[config.mk]
export PLATFORM = asap7
export DESIGN_NAME = cordic_nco_sequencer
export DESIGN_NICKNAME = d
export VERILOG_FILES = /design/src/rtl/cordic_nco_sequencer.sv
export SDC_FILE = /design/constraint.sdc
export NUM_CORES = 1
export LEC_CHECK = 0
export BUFFER_PORTS_ARGS = -buffer_cell BUFx2_ASAP7_75t_R
export CORE_ASPECT_RATIO = 1.5
export CORE_MARGIN = 3
export CORE_UTILIZATION = 55
export CORNER = WC
export CTS_CLUSTER_DIAMETER = 15
export DETAILED_ROUTE_END_ITERATION = 16
export GPL_TIMING_DRIVEN = 0
export PLACE_DENSITY = 0.86
export SYNTH_ARGS = -nofsm -noshare
export SYNTH_HDL_FRONTEND = slang
export SYNTH_SLANG_ARGS = --single-unit
[constraint.sdc]
# times in ps, capacitances in fF
create_clock -name clk_i -period 1580 [get_ports clk_i]
set_clock_uncertainty 15 [all_clocks]
set_input_delay 158 -clock clk_i [delete_from_list [all_inputs] [get_ports clk_i]]
set_output_delay 158 -clock clk_i [all_outputs]
set_load 2 [all_outputs]
[src/rtl/cordic_nco_sequencer.sv]
// rtl/cordic_nco_sequencer.sv - phase accumulator and request sequencer driving an iterative CORDIC rotator as an NCO
//
// Purpose: on each enabled sample tick, folds the accumulated phase into the
// rotator's convergence range and issues one rotation request. It then waits
// for the rotator's done strobe, applies quadrant sign correction, and presents
// cos/sin with a one-cycle valid strobe.
//
// Ports:
//   clk_i, rst_i (async, active-high)    clock and reset
//   enable_i, tick_i                     sample request (tick honoured only when enabled)
//   phase_inc_i                          unsigned phase step, applied when a sample completes
//   phase_clr_i                          phase reset request (immediate when idle, deferred when busy)
//   cordic_x_o/y_o/z_o, cordic_valid_strobe_o   rotator operands and request strobe
//   cordic_x_i/y_i, cordic_done_i        rotator results and done strobe
//   cos_o, sin_o, sample_valid_strobe_o  corrected sample and its strobe
//   busy_o                               request in flight
//   overrun_o                            sticky: an enabled tick arrived while busy
module cordic_nco_sequencer #(
    parameter int N_FRAC    = 7,
    parameter int PHASE_BW  = 16,
    parameter int AMPLITUDE = 77
) (
    input  logic                clk_i,
    input  logic                rst_i,
    input  logic                enable_i,
    input  logic                tick_i,
    input  logic [PHASE_BW-1:0] phase_inc_i,
    input  logic                phase_clr_i,
    output logic [N_FRAC:0]     cordic_x_o,
    output logic [N_FRAC:0]     cordic_y_o,
    output logic [N_FRAC:0]     cordic_z_o,
    output logic                cordic_valid_strobe_o,
    input  logic [N_FRAC:0]     cordic_x_i,
    input  logic [N_FRAC:0]     cordic_y_i,
    input  logic                cordic_done_i,
    output logic [N_FRAC:0]     cos_o,
    output logic [N_FRAC:0]     sin_o,
    output logic                sample_valid_strobe_o,
    output logic                busy_o,
    output logic                overrun_o
);
    localparam int W = N_FRAC + 1;
    localparam logic [W-1:0] AMP     = W'(AMPLITUDE);
    localparam logic [W-1:0] MOST_NEG = {1'b1, {(W-1){1'b0}}};
    localparam logic [W-1:0] MOST_POS = {1'b0, {(W-1){1'b1}}};

    typedef enum logic [1:0] {S_IDLE, S_ISSUE, S_WAIT, S_OUTPUT} state_t;

    state_t              state_q, state_d;
    logic [PHASE_BW-1:0] phase_q, phase_d;
    logic                clr_pend_q, clr_pend_d;
    logic                fold_q, fold_d;
    logic                overrun_q, overrun_d;
    logic [W-1:0]        cx_q, cx_d, cy_q, cy_d, cz_q, cz_d;
    logic [W-1:0]        cos_q, cos_d, sin_q, sin_d;

    logic [PHASE_BW-1:0] phase_src;
    logic [W-1:0]        raw_p, folded_z;
    logic                fold_now, busy, tick_en;

    // Two's-complement negation, clamped so the most negative code maps to the most positive.
    function automatic logic [W-1:0] neg_sat(input logic [W-1:0] v);
        if (v == MOST_NEG) begin
            return MOST_POS;
        end
        return W'(-v);
    endfunction

    // A clear in the same cycle as an accepted tick must already affect the
    // issued phase, so the fold is computed from the post-clear value.
    assign phase_src = phase_clr_i ? '0 : phase_q;
    assign raw_p     = phase_src[PHASE_BW-1 -: W];
    // Top two bits disagree => outside +-pi/2; rotate by pi (flip MSB) and negate the result later.
    assign fold_now  = raw_p[W-1] ^ raw_p[W-2];
    assign folded_z  = fold_now ? {~raw_p[W-1], raw_p[W-2:0]} : raw_p;
    assign busy      = (state_q != S_IDLE);
    assign tick_en   = tick_i & enable_i;

    always_comb begin
        state_d    = state_q;
        phase_d    = phase_q;
        clr_pend_d = clr_pend_q;
        fold_d     = fold_q;
        overrun_d  = overrun_q;
        cx_d       = cx_q;
        cy_d       = cy_q;
        cz_d       = cz_q;
        cos_d      = cos_q;
        sin_d      = sin_q;

        if (busy && tick_en) begin
            overrun_d = 1'b1;
        end
        if (busy && phase_clr_i) begin
            clr_pend_d = 1'b1;
        end

        case (state_q)
            S_IDLE: begin
                if (phase_clr_i) begin
                    phase_d = '0;
                end
                if (tick_en) begin
                    // Operands are latched on entry so they are valid alongside the ISSUE strobe.
                    cx_d    = AMP;
                    cy_d    = '0;
                    cz_d    = folded_z;
                    fold_d  = fold_now;
                    state_d = S_ISSUE;
                end
            end
            S_ISSUE: begin
                state_d = S_WAIT;
            end
            S_WAIT: begin
                if (cordic_done_i) begin
                    cos_d   = fold_q ? neg_sat(cordic_x_i) : cordic_x_i;
                    sin_d   = fold_q ? neg_sat(cordic_y_i) : cordic_y_i;
                    state_d = S_OUTPUT;
                end
            end
            S_OUTPUT: begin
                phase_d    = (clr_pend_q || phase_clr_i) ? '0 : phase_q + phase_inc_i;
                clr_pend_d = 1'b0;
                state_d    = S_IDLE;
            end
            default: begin
                state_d = S_IDLE;
            end
        endcase
    end

    always_ff @(posedge clk_i or posedge rst_i) begin
        if (rst_i) begin
            state_q    <= S_IDLE;
            phase_q    <= '0;
            clr_pend_q <= 1'b0;
            fold_q     <= 1'b0;
            overrun_q  <= 1'b0;
            cx_q       <= '0;
            cy_q       <= '0;
            cz_q       <= '0;
            cos_q      <= '0;
            sin_q      <= '0;
        end else begin
            state_q    <= state_d;
            phase_q    <= phase_d;
            clr_pend_q <= clr_pend_d;
            fold_q     <= fold_d;
            overrun_q  <= overrun_d;
            cx_q       <= cx_d;
            cy_q       <= cy_d;
            cz_q       <= cz_d;
            cos_q      <= cos_d;
            sin_q      <= sin_d;
        end
    end

    assign cordic_x_o            = cx_q;
    assign cordic_y_o            = cy_q;
    assign cordic_z_o            = cz_q;
    assign cordic_valid_strobe_o = (state_q == S_ISSUE);
    assign cos_o                 = cos_q;
    assign sin_o                 = sin_q;
    assign sample_valid_strobe_o = (state_q == S_OUTPUT);
    assign busy_o                = busy;
    assign overrun_o             = overrun_q;

endmodule

==> flow_summary.ini, run 1 <==
[status]
outcome = finished clean

[clocking]
clock_latency_ps = 84
cts_buffers = 5
cts_tree = done
cts_setup_buffers = 0
tritoncts_num_sinks = 45
cts_buffer_depth = 2
cts-root-buf = BUFx4
hold_buffers = 0
htree_levels = 2
cts_resized = 0
clk_pin_slew_worst_paths_ps = 38

[cells_and_area]
antenna_cells = 0
finish.instance_area_um2 = 60.36
instances_no_fill = 594
drive_gt1_share_pct = 41.41
fill_cells = 472
fin_nets = 549
area_delta_synth_final_pct = 22.78

[setup_path]
endpoint_kind = flip-flop
cp-startpoint = phase_q[1]
crit_path_top_delay_cell = DFFASRHQNx1
worstPathArrival_ps = 618
crit_family = compound AO/OA/AOI/OAI gates
r2r-end = phase_q[14]
crit_buf_inv = 0
cp.required_ps = 1614
r2r_cells = 8
regToRegStartpoint = phase_q[1]
path_cells = OA211x2, OR4x1, AOI22x1, MAJx2, AO221x2, NOR3x1, OR5x1, AOI221x1
cpPeakStageDelay_ps = 123
endpoint = phase_q[14]
path_max_fanout = 5
cp_num_cells = 8
reg2reg_slack_ps = 997
path_class = reg -> reg
cp-start-kind = flip-flop

[floorplan]
die-area_um2 = 241.2
die_h_um = 17.58
core_area_um2 = 84.88
fp-row-count = 41
initial_core_util_pct = 57.92
die_w_um = 13.72
pin_count = 82

[detailed_routing]
drt.antenna.violating_nets = 0
wl_m2_um = 339
drt_iter0_drc = 78
vias = 3654
wl_m4_um = 121
route.m3.wl_um = 544
dr.pass1.iters = 3
drc = 0
wl_per_cell_um = 1.832
viasPerCell = 6.152
routed_wl_mm = 1.088

[timing]
min_period_over_period_pct = 36.92
finalSetupViolCount = 0
period_needed_ps = 583.3
hold_viol_final = 0
maxSlewViolCount = 0
slew_headroom_pct = 63.33
fin_tns_setup_ps = 0
hold_slack_ps = 66.11
grt_setup_unrepaired = no
worst_slew_pin_slew_ps = 117.4
timing.fmax_ghz = 1.714

[power_and_ir_drop]
p_leak_uw = 0.6386
p_sw_share_pct = 39.10
netSwitchingPower_uw = 57.85
ir_drop_mv = 0.8750
p_total_uw = 148.0
p_int_uw = 89.48
powerDensity_nw_per_um2 = 2451
p_seq_share_pct = 30.6
pwr-share-clk_pct = 11.9
combPwrFrac_pct = 57.6

[global_route]
grt_max_degree = 18
grtUsageTotal_pct = 5.398
grt_pass1_vias = 3460
grt_overflow_total = 0
grt_pass1_wl_mm = 1.696

[synthesis]
ys_ff_latch = 45
synth_warnings = 1
ys_types = 34
synth_flop_cell = DFFASRHQNx1
avgSynthCellArea_um2 = 0.1297
synth_area_um2 = 49.16
async_flop_share_pct = 100.0
seq_area_frac_synth_pct = 34.70
synth_cells = 379

[place]
dp_cells = 586
dp_hpwl_um = 949.8
gp_congestion = 0.5631
placed_area_um2 = 59.37
portBuffers = 68

[run]
drv_cap = 0

[hold_path]
hp-class = reg -> reg
min_path_cells = 1
## logic make-up after synthesis
group                      synth area share (%)
and+or+nand+nor                           20.61
adders and majority gates                 2.936
other                                    0.1779
buffers and inverters                     9.549
DFF                                       34.70
xor gates and xnor gates                  10.77
AOI/OAI and AO/OA                         21.26
## power by group through the flow
stage          sequential [uW]  combinational, uW  clock, uW
3_5_place_dp              45.9               85.7          0
2_1_floorplan             44.8               68.9          0
6_report                  45.2               85.2       17.6
3_3_place_gp              45.8               83.9          0
4_1_cts                   45.2               85.8       17.7
5_1_grt                   45.9               89.8       18.6
## synthesized netlist by cell type, drive strengths merged (6+ instances only)
library cell	number	share of area [%]
INV	64	5.7
DFFASRHQN	45	35
XNOR2	29	9.5
BUF	26	3.9
AND2	25	4.4
AO21	23	4.1
OA21	17	3.5
OR3	17	3.0
NAND2	16	3.0
AND3	15	2.7
AOI22	14	4.2
OAI21	14	3.3
MAJ	11	2.9
OR2	11	2.0
NOR2	8	1.4
OA211	7	1.7
OR4	6	1.2
## final cells by class
cell class	instances	area (um^2)	share of cell area (%)
Multi-Input combinational cell	242	27.32	45.27
Inverter	64	2.814	4.662
Timing Repair Buffer	70	5.395	8.937
Sequential cell	45	17.06	28.26
Buffer	26	1.895	3.140
Clock buffer	8	0.9914	1.643
Tie cell	57	2.493	4.130
Tap cell	82	2.391	3.961
## layer usage
metal	GRT usage (%)	vias up	part of all wire (%)
M7	0	-	0
M6	0	0	0
M5	2.802	0	7.5
M4	2.430	48	11
M3	11.44	199	50
M2	9.655	1957	31
M1	-	1450	-
## worst min-delay path by stage
stage,from,end,slack [ps]
CTS,cordic_z_o[4],cordic_z_o[4],67
finish,cordic_z_o[2],cordic_z_o[2],66
global route,cordic_z_o[2],cordic_z_o[2],69
floorplan,cordic_z_o[1],cordic_z_o[1],64
detailed placement,cordic_z_o[5],cordic_z_o[5],68
global placement,cordic_z_o[5],cordic_z_o[5],67
## cells in the final DEF, fill, tap and decap left out, drive strengths merged, types with 2 or more instances in the layout
cell type,count
BUF,104
INV,64
DFFASRHQN,45
TIEHI,45
XNOR2,29
AND2,25
AO21,23
OA21,17
OR3,17
NAND2,16
AND3,15
OAI21,14
AOI22,14
TIELO,12
OR2,11
MAJ,11
NOR2,8
OA211,7
OR4,6
AOI21,4
XOR2,4
NAND3,3
NOR3,3
AO22,3
AOI211,3
AND5,2
AO221,2
## worst reg2reg max path, delay by kind of cell (launching register included)
| kind | cells | stage delay (ps) |
|---|---|---|
| AO/OA/AOI/OAI | 4 | 194 |
| AND/OR/NAND/NOR | 3 | 173 |
| flip-flops | 1 | 123 |
| adder cells (fa/ha/maj) | 1 | 47 |
## sequential cells by signal (all words and copies together) (netlist names)
| register | flops |
|---|---|
| phase_q | 16 |
| sin_o | 8 |
| cos_o | 8 |
| fold_q | 1 |
| clr_pend_q | 1 |
| state_q | 2 |
| overrun_o | 1 |
| cordic_z_o | 7 |
| cordic_x_o | 1 |
## metrics by stage
step           worst slack, ps  utilization [%]
5_1_grt                  983.7            71.11
3_5_place_dp             928.8            69.94
2_1_floorplan            982.7                -
6_report                 996.7            71.11
3_3_place_gp             933.0            69.41
4_1_cts                  994.5            71.11
No activity file was read; power rests on OpenSTA's default activity.
==> inputs of run 2 (changes only) <==
Settings changed: CORE_UTILIZATION 55 to 51, PLACE_DENSITY 0.86 to 0.84.
Clock period 1580 ps to 528 ps, I/O delays scaled along.
==> run 2 against run 1 <==
Against the previous run: the run now ends with setup timing unresolved; sequential share of layout area down 0.67 points; cell area up 2.4%; worst setup slack worse by 1000 ps; power rose to 3.0 times the previous value; first-iteration DRC count down 37%; hold slack worse by 60 ps; die area up 4.8%; sequential power rose to 3.0 times the previous value; largest cell class unchanged; clock-buffer cell count down 1; clock power up 150%; fmax up 6.5%; register-to-register slack worse by 1000 ps; largest power group unchanged.
==> flow_summary.ini, run 2 (synthesis results as in run 1) <==
[cells_and_area]
fill_cells = 519
drive_gt1_share_pct = 43.61
finish.instance_area_um2 = 61.82
fin_nets = 570
layout_commonest_cell = BUFx2
mostFrequentLayoutCells = 115 x BUFx2, 63 x INVx1, 45 x DFFASRHQNx1, 45 x TIEHIx1, 29 x XNOR2x2
regMostFlops = phase_q
area_delta_synth_final_pct = 25.74
largest_reg_flops = 16
instances_no_fill = 618
antenna_cells = 0

[detailed_routing]
drt.antenna.violating_nets = 0
wl_m4_um = 101
drt_iter0_drc = 49
drc = 0
route.m3.wl_um = 567
viasPerCell = 6.070
dr.pass1.iters = 4
routed_wl_mm = 1.138
wl_per_cell_um = 1.841
vias = 3751
wl_m2_um = 365

[setup_path]
path_cells = OA211x2, OR4x1, AOI22x1, MAJx2, AO221x2, NOR3x1, OR5x1, AOI221x1
worstPathArrival_ps = 580
cpPeakStageDelay_ps = 107
crit_path_top_delay_cell = DFFASRHQNx1
path_max_fanout = 5
cp.required_ps = 560
endpoint_kind = flip-flop
path_class = reg -> reg
cp-start-kind = flip-flop

[status]
violations = setup timing
outcome = finished, violations left

[timing]
min_period_over_period_pct = 103.7
worst_slew_pin_slew_ps = 117.8
hold_viol_final = 0
finalSetupViolCount = 5
layout_setup_ws_ps = -19.73
slew_headroom_pct = 63.18
timing.fmax_ghz = 1.826
hold_slack_ps = 5.816
period_needed_ps = 547.7
maxSlewViolCount = 0
grt_setup_unrepaired = yes

[floorplan]
die_h_um = 18.02
die_w_um = 14.02
die-area_um2 = 252.6
fp-row-count = 43
pin_count = 82
initial_core_util_pct = 52.99
core_area_um2 = 92.79

[power_and_ir_drop]
p_leak_uw = 0.6596
netSwitchingPower_uw = 173.1
p_seq_share_pct = 30.7
p_int_uw = 264.4
ir_drop_mv = 2.527
p_sw_share_pct = 39.50
pwr-share-clk_pct = 10.0
powerDensity_nw_per_um2 = 7087
combPwrFrac_pct = 59.3

[place]
pre_cts_ws_ps = -47.52
gp_congestion = 0.5410
dp_hpwl_um = 964.6
dp_cells = 590
portBuffers = 68
placed_area_um2 = 59.52

[global_route]
grt_pass1_vias = 3615
grt_overflow_total = 0
grtUsageTotal_pct = 5.389
grt_pass1_wl_mm = 1.756
grt_max_degree = 22

[clocking]
cts_tree = done
cts-root-buf = BUFx4
tritoncts_num_sinks = 45
htree_levels = 2
cts_buffer_depth = 2
clk_pin_slew_worst_paths_ps = 36
cts_buffers = 5
clock_latency_ps = 82

[run]
drv_cap = 0

[hold_path]
hp-class = in -> reg
-- run 2: cell count changes in the layout (fill, tap and decap cells not counted), sizes merged --
cell	before	now
BUF	104	124
-- run 2: cell type report --
class,count,area [um^2],area share (%)
Tie cell,57,2.493,4.033
Tap cell,86,2.508,4.057
Multi-Input combinational cell,242,27.32,44.20
Clock buffer,7,0.7582,1.226
Sequential cell,45,17.06,27.59
Buffer,26,1.895,3.066
Timing Repair Buffer,91,6.969,11.27
Inverter,64,2.814,4.552
-- run 2: through the flow --
step	setup TNS, ps	total power, uW	util (%)
global placement	-173.6	387.5	63.62
global route	-135.1	457.1	66.62
finish	-49.39	438.1	66.62
floorplan	-25.03	339.2	-
detailed placement	-219.6	393.2	64.14
CTS	-58.93	439.6	66.47
-- run 2: timing repair --
action	4_1_cts	5_1_grt
setup buffers	6	2
hold buffers	13	0
setup endpoints to repair	8	7
hold endpoints to repair	19	0
pin swaps	15	5
resized for setup	0	0
-- run 2: final timing paths --
| check | from | end | slack (ps) | depth (start not counted) |
|---|---|---|---|---|
| setup / recovery | phase_q[1] | phase_q[14] | -20 | 8 |
| max in group asynchronous | rst_i | cordic_z_o[0] | 387 | 5 |
| hold / removal | phase_inc_i[0] | phase_q[0] | 6 | 3 |
| hold reg to reg | cos_o[1] | cos_o[1] | 67 | 1 |
| setup reg to reg | phase_q[1] | phase_q[14] | -20 | 8 |
| min in group asynchronous | rst_i | cos_o[6] | 18 | 4 |
-- run 2: critical path, delay by kind of cell, from the launching register on --
family | cells | cell delay [ps]
compound gates | 4 | 184
fa+ha+maj | 1 | 45
flops | 1 | 107
simple gates | 3 | 160
-- run 2: routing by layer --
layer	global-route usage, %	share of wire, %
M7	0	0
M6	0	0
M5	3.386	9.0
M4	1.861	8.9
M3	11.36	50
M2	9.677	32
-- run 2: power groups by stage --
stage / combinational, uW / clock, uW / sequential [uW]
final: 260 / 43.7 / 135
after global routing: 275 / 45.7 / 137
after CTS: 261 / 43.8 / 135
after detailed placement: 256 / 0 / 138
after global placement: 250 / 0 / 137
after floorplan: 205 / 0 / 134
==> inputs of run 3 (changes only) <==
Settings changed: CORE_MARGIN 3 to not set, CORE_UTILIZATION 51 to 52, CTS_BUF_LIST set to BUFx8_ASAP7_75t_R, PLACE_DENSITY 0.84 to 0.85.
==> run 3 against run 2 <==
Against the previous run: cell count is 1.9% lower; flip-flop and latch count stayed put; clock power is 23% higher; largest power group unchanged; sequential power barely moved; worst setup slack improved by 7.6 ps; critical endpoint unchanged; global-route usage is 3.0 points higher; via count down 2.8%; die area down 45%; the flow still finishes with violations (setup timing); hold slack worse by 1.9 ps; core utilization up 0.24 points.
==> flow_summary.ini, run 3 (synthesis results as in run 1) <==
[clocking]
cts-root-buf = BUFx8
clock_latency_ps = 69
tritoncts_num_sinks = 45
htree_levels = 2
cts_buffers = 5
cts_buffer_depth = 2
cts_tree = done
clk_pin_slew_worst_paths_ps = 26

[timing]
slew_headroom_pct = 65.50
hold_viol_final = 0
grt_setup_unrepaired = yes
layout_setup_ws_ps = -12.11
maxSlewViolCount = 0
finalSetupViolCount = 4
min_period_over_period_pct = 102.3
timing.fmax_ghz = 1.851
worst_slew_pin_slew_ps = 110.4
fin_tns_setup_ps = -25.09
period_needed_ps = 540.1

[power_and_ir_drop]
combPwrFrac_pct = 57.6
p_leak_uw = 0.6549
p_sw_share_pct = 39.01
pwr-share-clk_pct = 12.1
powerDensity_nw_per_um2 = 7268
p_total_uw = 444.9
ir_drop_mv = 3.057
p_int_uw = 270.7
p_seq_share_pct = 30.3
netSwitchingPower_uw = 173.5

[global_route]
grt_overflow_total = 0
grt_max_degree = 18
grt_pass1_wl_mm = 1.526
grt_pass1_vias = 3629
grtUsageTotal_pct = 8.381

[place]
pre_cts_ws_ps = -48.32
dp_cells = 590
dp_hpwl_um = 786.2
portBuffers = 68
gp_congestion = 0.5397

[setup_path]
crit_path_top_delay_cell = DFFASRHQNx1
cp.required_ps = 547
cpPeakStageDelay_ps = 104
path_class = reg -> reg
path_cells = OA211x2, OR4x1, AOI22x1, MAJx2, AO221x2, NOR3x1, OR5x1, AOI221x1
endpoint_kind = flip-flop
crit_buf_inv = 0
cp-start-kind = flip-flop
crit_family = compound AO/OA/AOI/OAI gates
worstPathArrival_ps = 559
path_max_fanout = 5

[cells_and_area]
regMostFlops = phase_q
mostFrequentLayoutCells = 100 x BUFx2, 63 x INVx1, 45 x DFFASRHQNx1, 45 x TIEHIx1, 29 x XNOR2x2
drive_gt1_share_pct = 42.31
seqCellArea_um2 = 17.06
largest_reg_flops = 16
area_delta_synth_final_pct = 24.50
fin_nets = 557
multi_input_area_um2 = 27.38
instances_no_fill = 606
layout_commonest_cell = BUFx2
antenna_cells = 0
fill_cells = 502

[floorplan]
die_w_um = 9.939
die-area_um2 = 138.2
core_area_um2 = 91.53
fp-row-count = 43
pin_count = 82
initial_core_util_pct = 53.71
die_h_um = 13.91

[detailed_routing]
dr.pass1.iters = 3
vias = 3645
viasPerCell = 6.015
routed_wl_um = 923
drt.antenna.violating_nets = 0
drt_iter0_drc = 86
wl_per_cell_um = 1.523
drc = 0

[status]
outcome = finished, violations left
violations = setup timing

[run]
drv_cap = 0

[hold_path]
hp-class = in -> reg
run 3: final timing paths:
kind	end	from	slack [ps]	depth (start not counted)
worst max register to register	phase_q[14]	phase_q[1]	-12	8
worst max-delay path	phase_q[14]	phase_q[1]	-12	8
max in group asynchronous	cordic_z_o[3]	rst_i	343	5
worst min-delay path	sin_o[0]	cordic_y_i[0]	4	3
worst min register to register	cordic_z_o[4]	cordic_z_o[4]	67	1
min in group asynchronous	cos_o[6]	rst_i	13	3
run 3: routing by layer:
metal,wire [um],global-route usage [%]
M2,288,14.90
M3,511,19.58
M4,76,2.420
M5,46,3.514
M6,0,0
M7,0,0
run 3: cell type report:
type | count | area share, %
clock buffers | 5 | 1.429
plain buffers | 26 | 3.097
clock inverters | 3 | 0.3335
tie cells | 57 | 4.073
multi-input cells | 242 | 44.74
well taps | 86 | 4.097
inverters | 64 | 4.597
repair buffers | 78 | 9.767
flip-flops and latches | 45 | 27.87
run 3: worst min-delay path, cell delays in order:
cell and delay (ps):
BUFx2 27, INVx1 14, AOI22x1 15
run 3: power groups by stage:
| stage | combinational (uW) | sequential, uW | clock, uW |
|---|---|---|---|
| 2_1_floorplan | 205 | 134 | 0 |
| 3_3_place_gp | 247 | 137 | 0 |
| 3_5_place_dp | 252 | 138 | 0 |
| 4_1_cts | 257 | 135 | 54.5 |
| 5_1_grt | 269 | 137 | 57.2 |
| 6_report | 256 | 135 | 53.8 |
run 3: what timing repair did:
action | in CTS | in global routing
pin swaps | 16 | 7
endpoints found under the hold margin | 14 | 0
gates resized for setup | 2 | 1
endpoints found under the setup margin | 8 | 9
cloned | 0 | 0
setup buffers | 6 | 1
hold buffers | 1 | 0
run 3: per-stage QoR:
stage | hold WS, ps | cell area, um^2 | utilization [%]
CTS | 2.752 | 61.12 | 66.77
global route | 4.525 | 61.21 | 66.87
global placement | 67.00 | 59.03 | 64.50
finish | 3.934 | 61.21 | 66.87
floorplan | 45.10 | 51.57 | -
detailed placement | 68.46 | 59.46 | 64.96
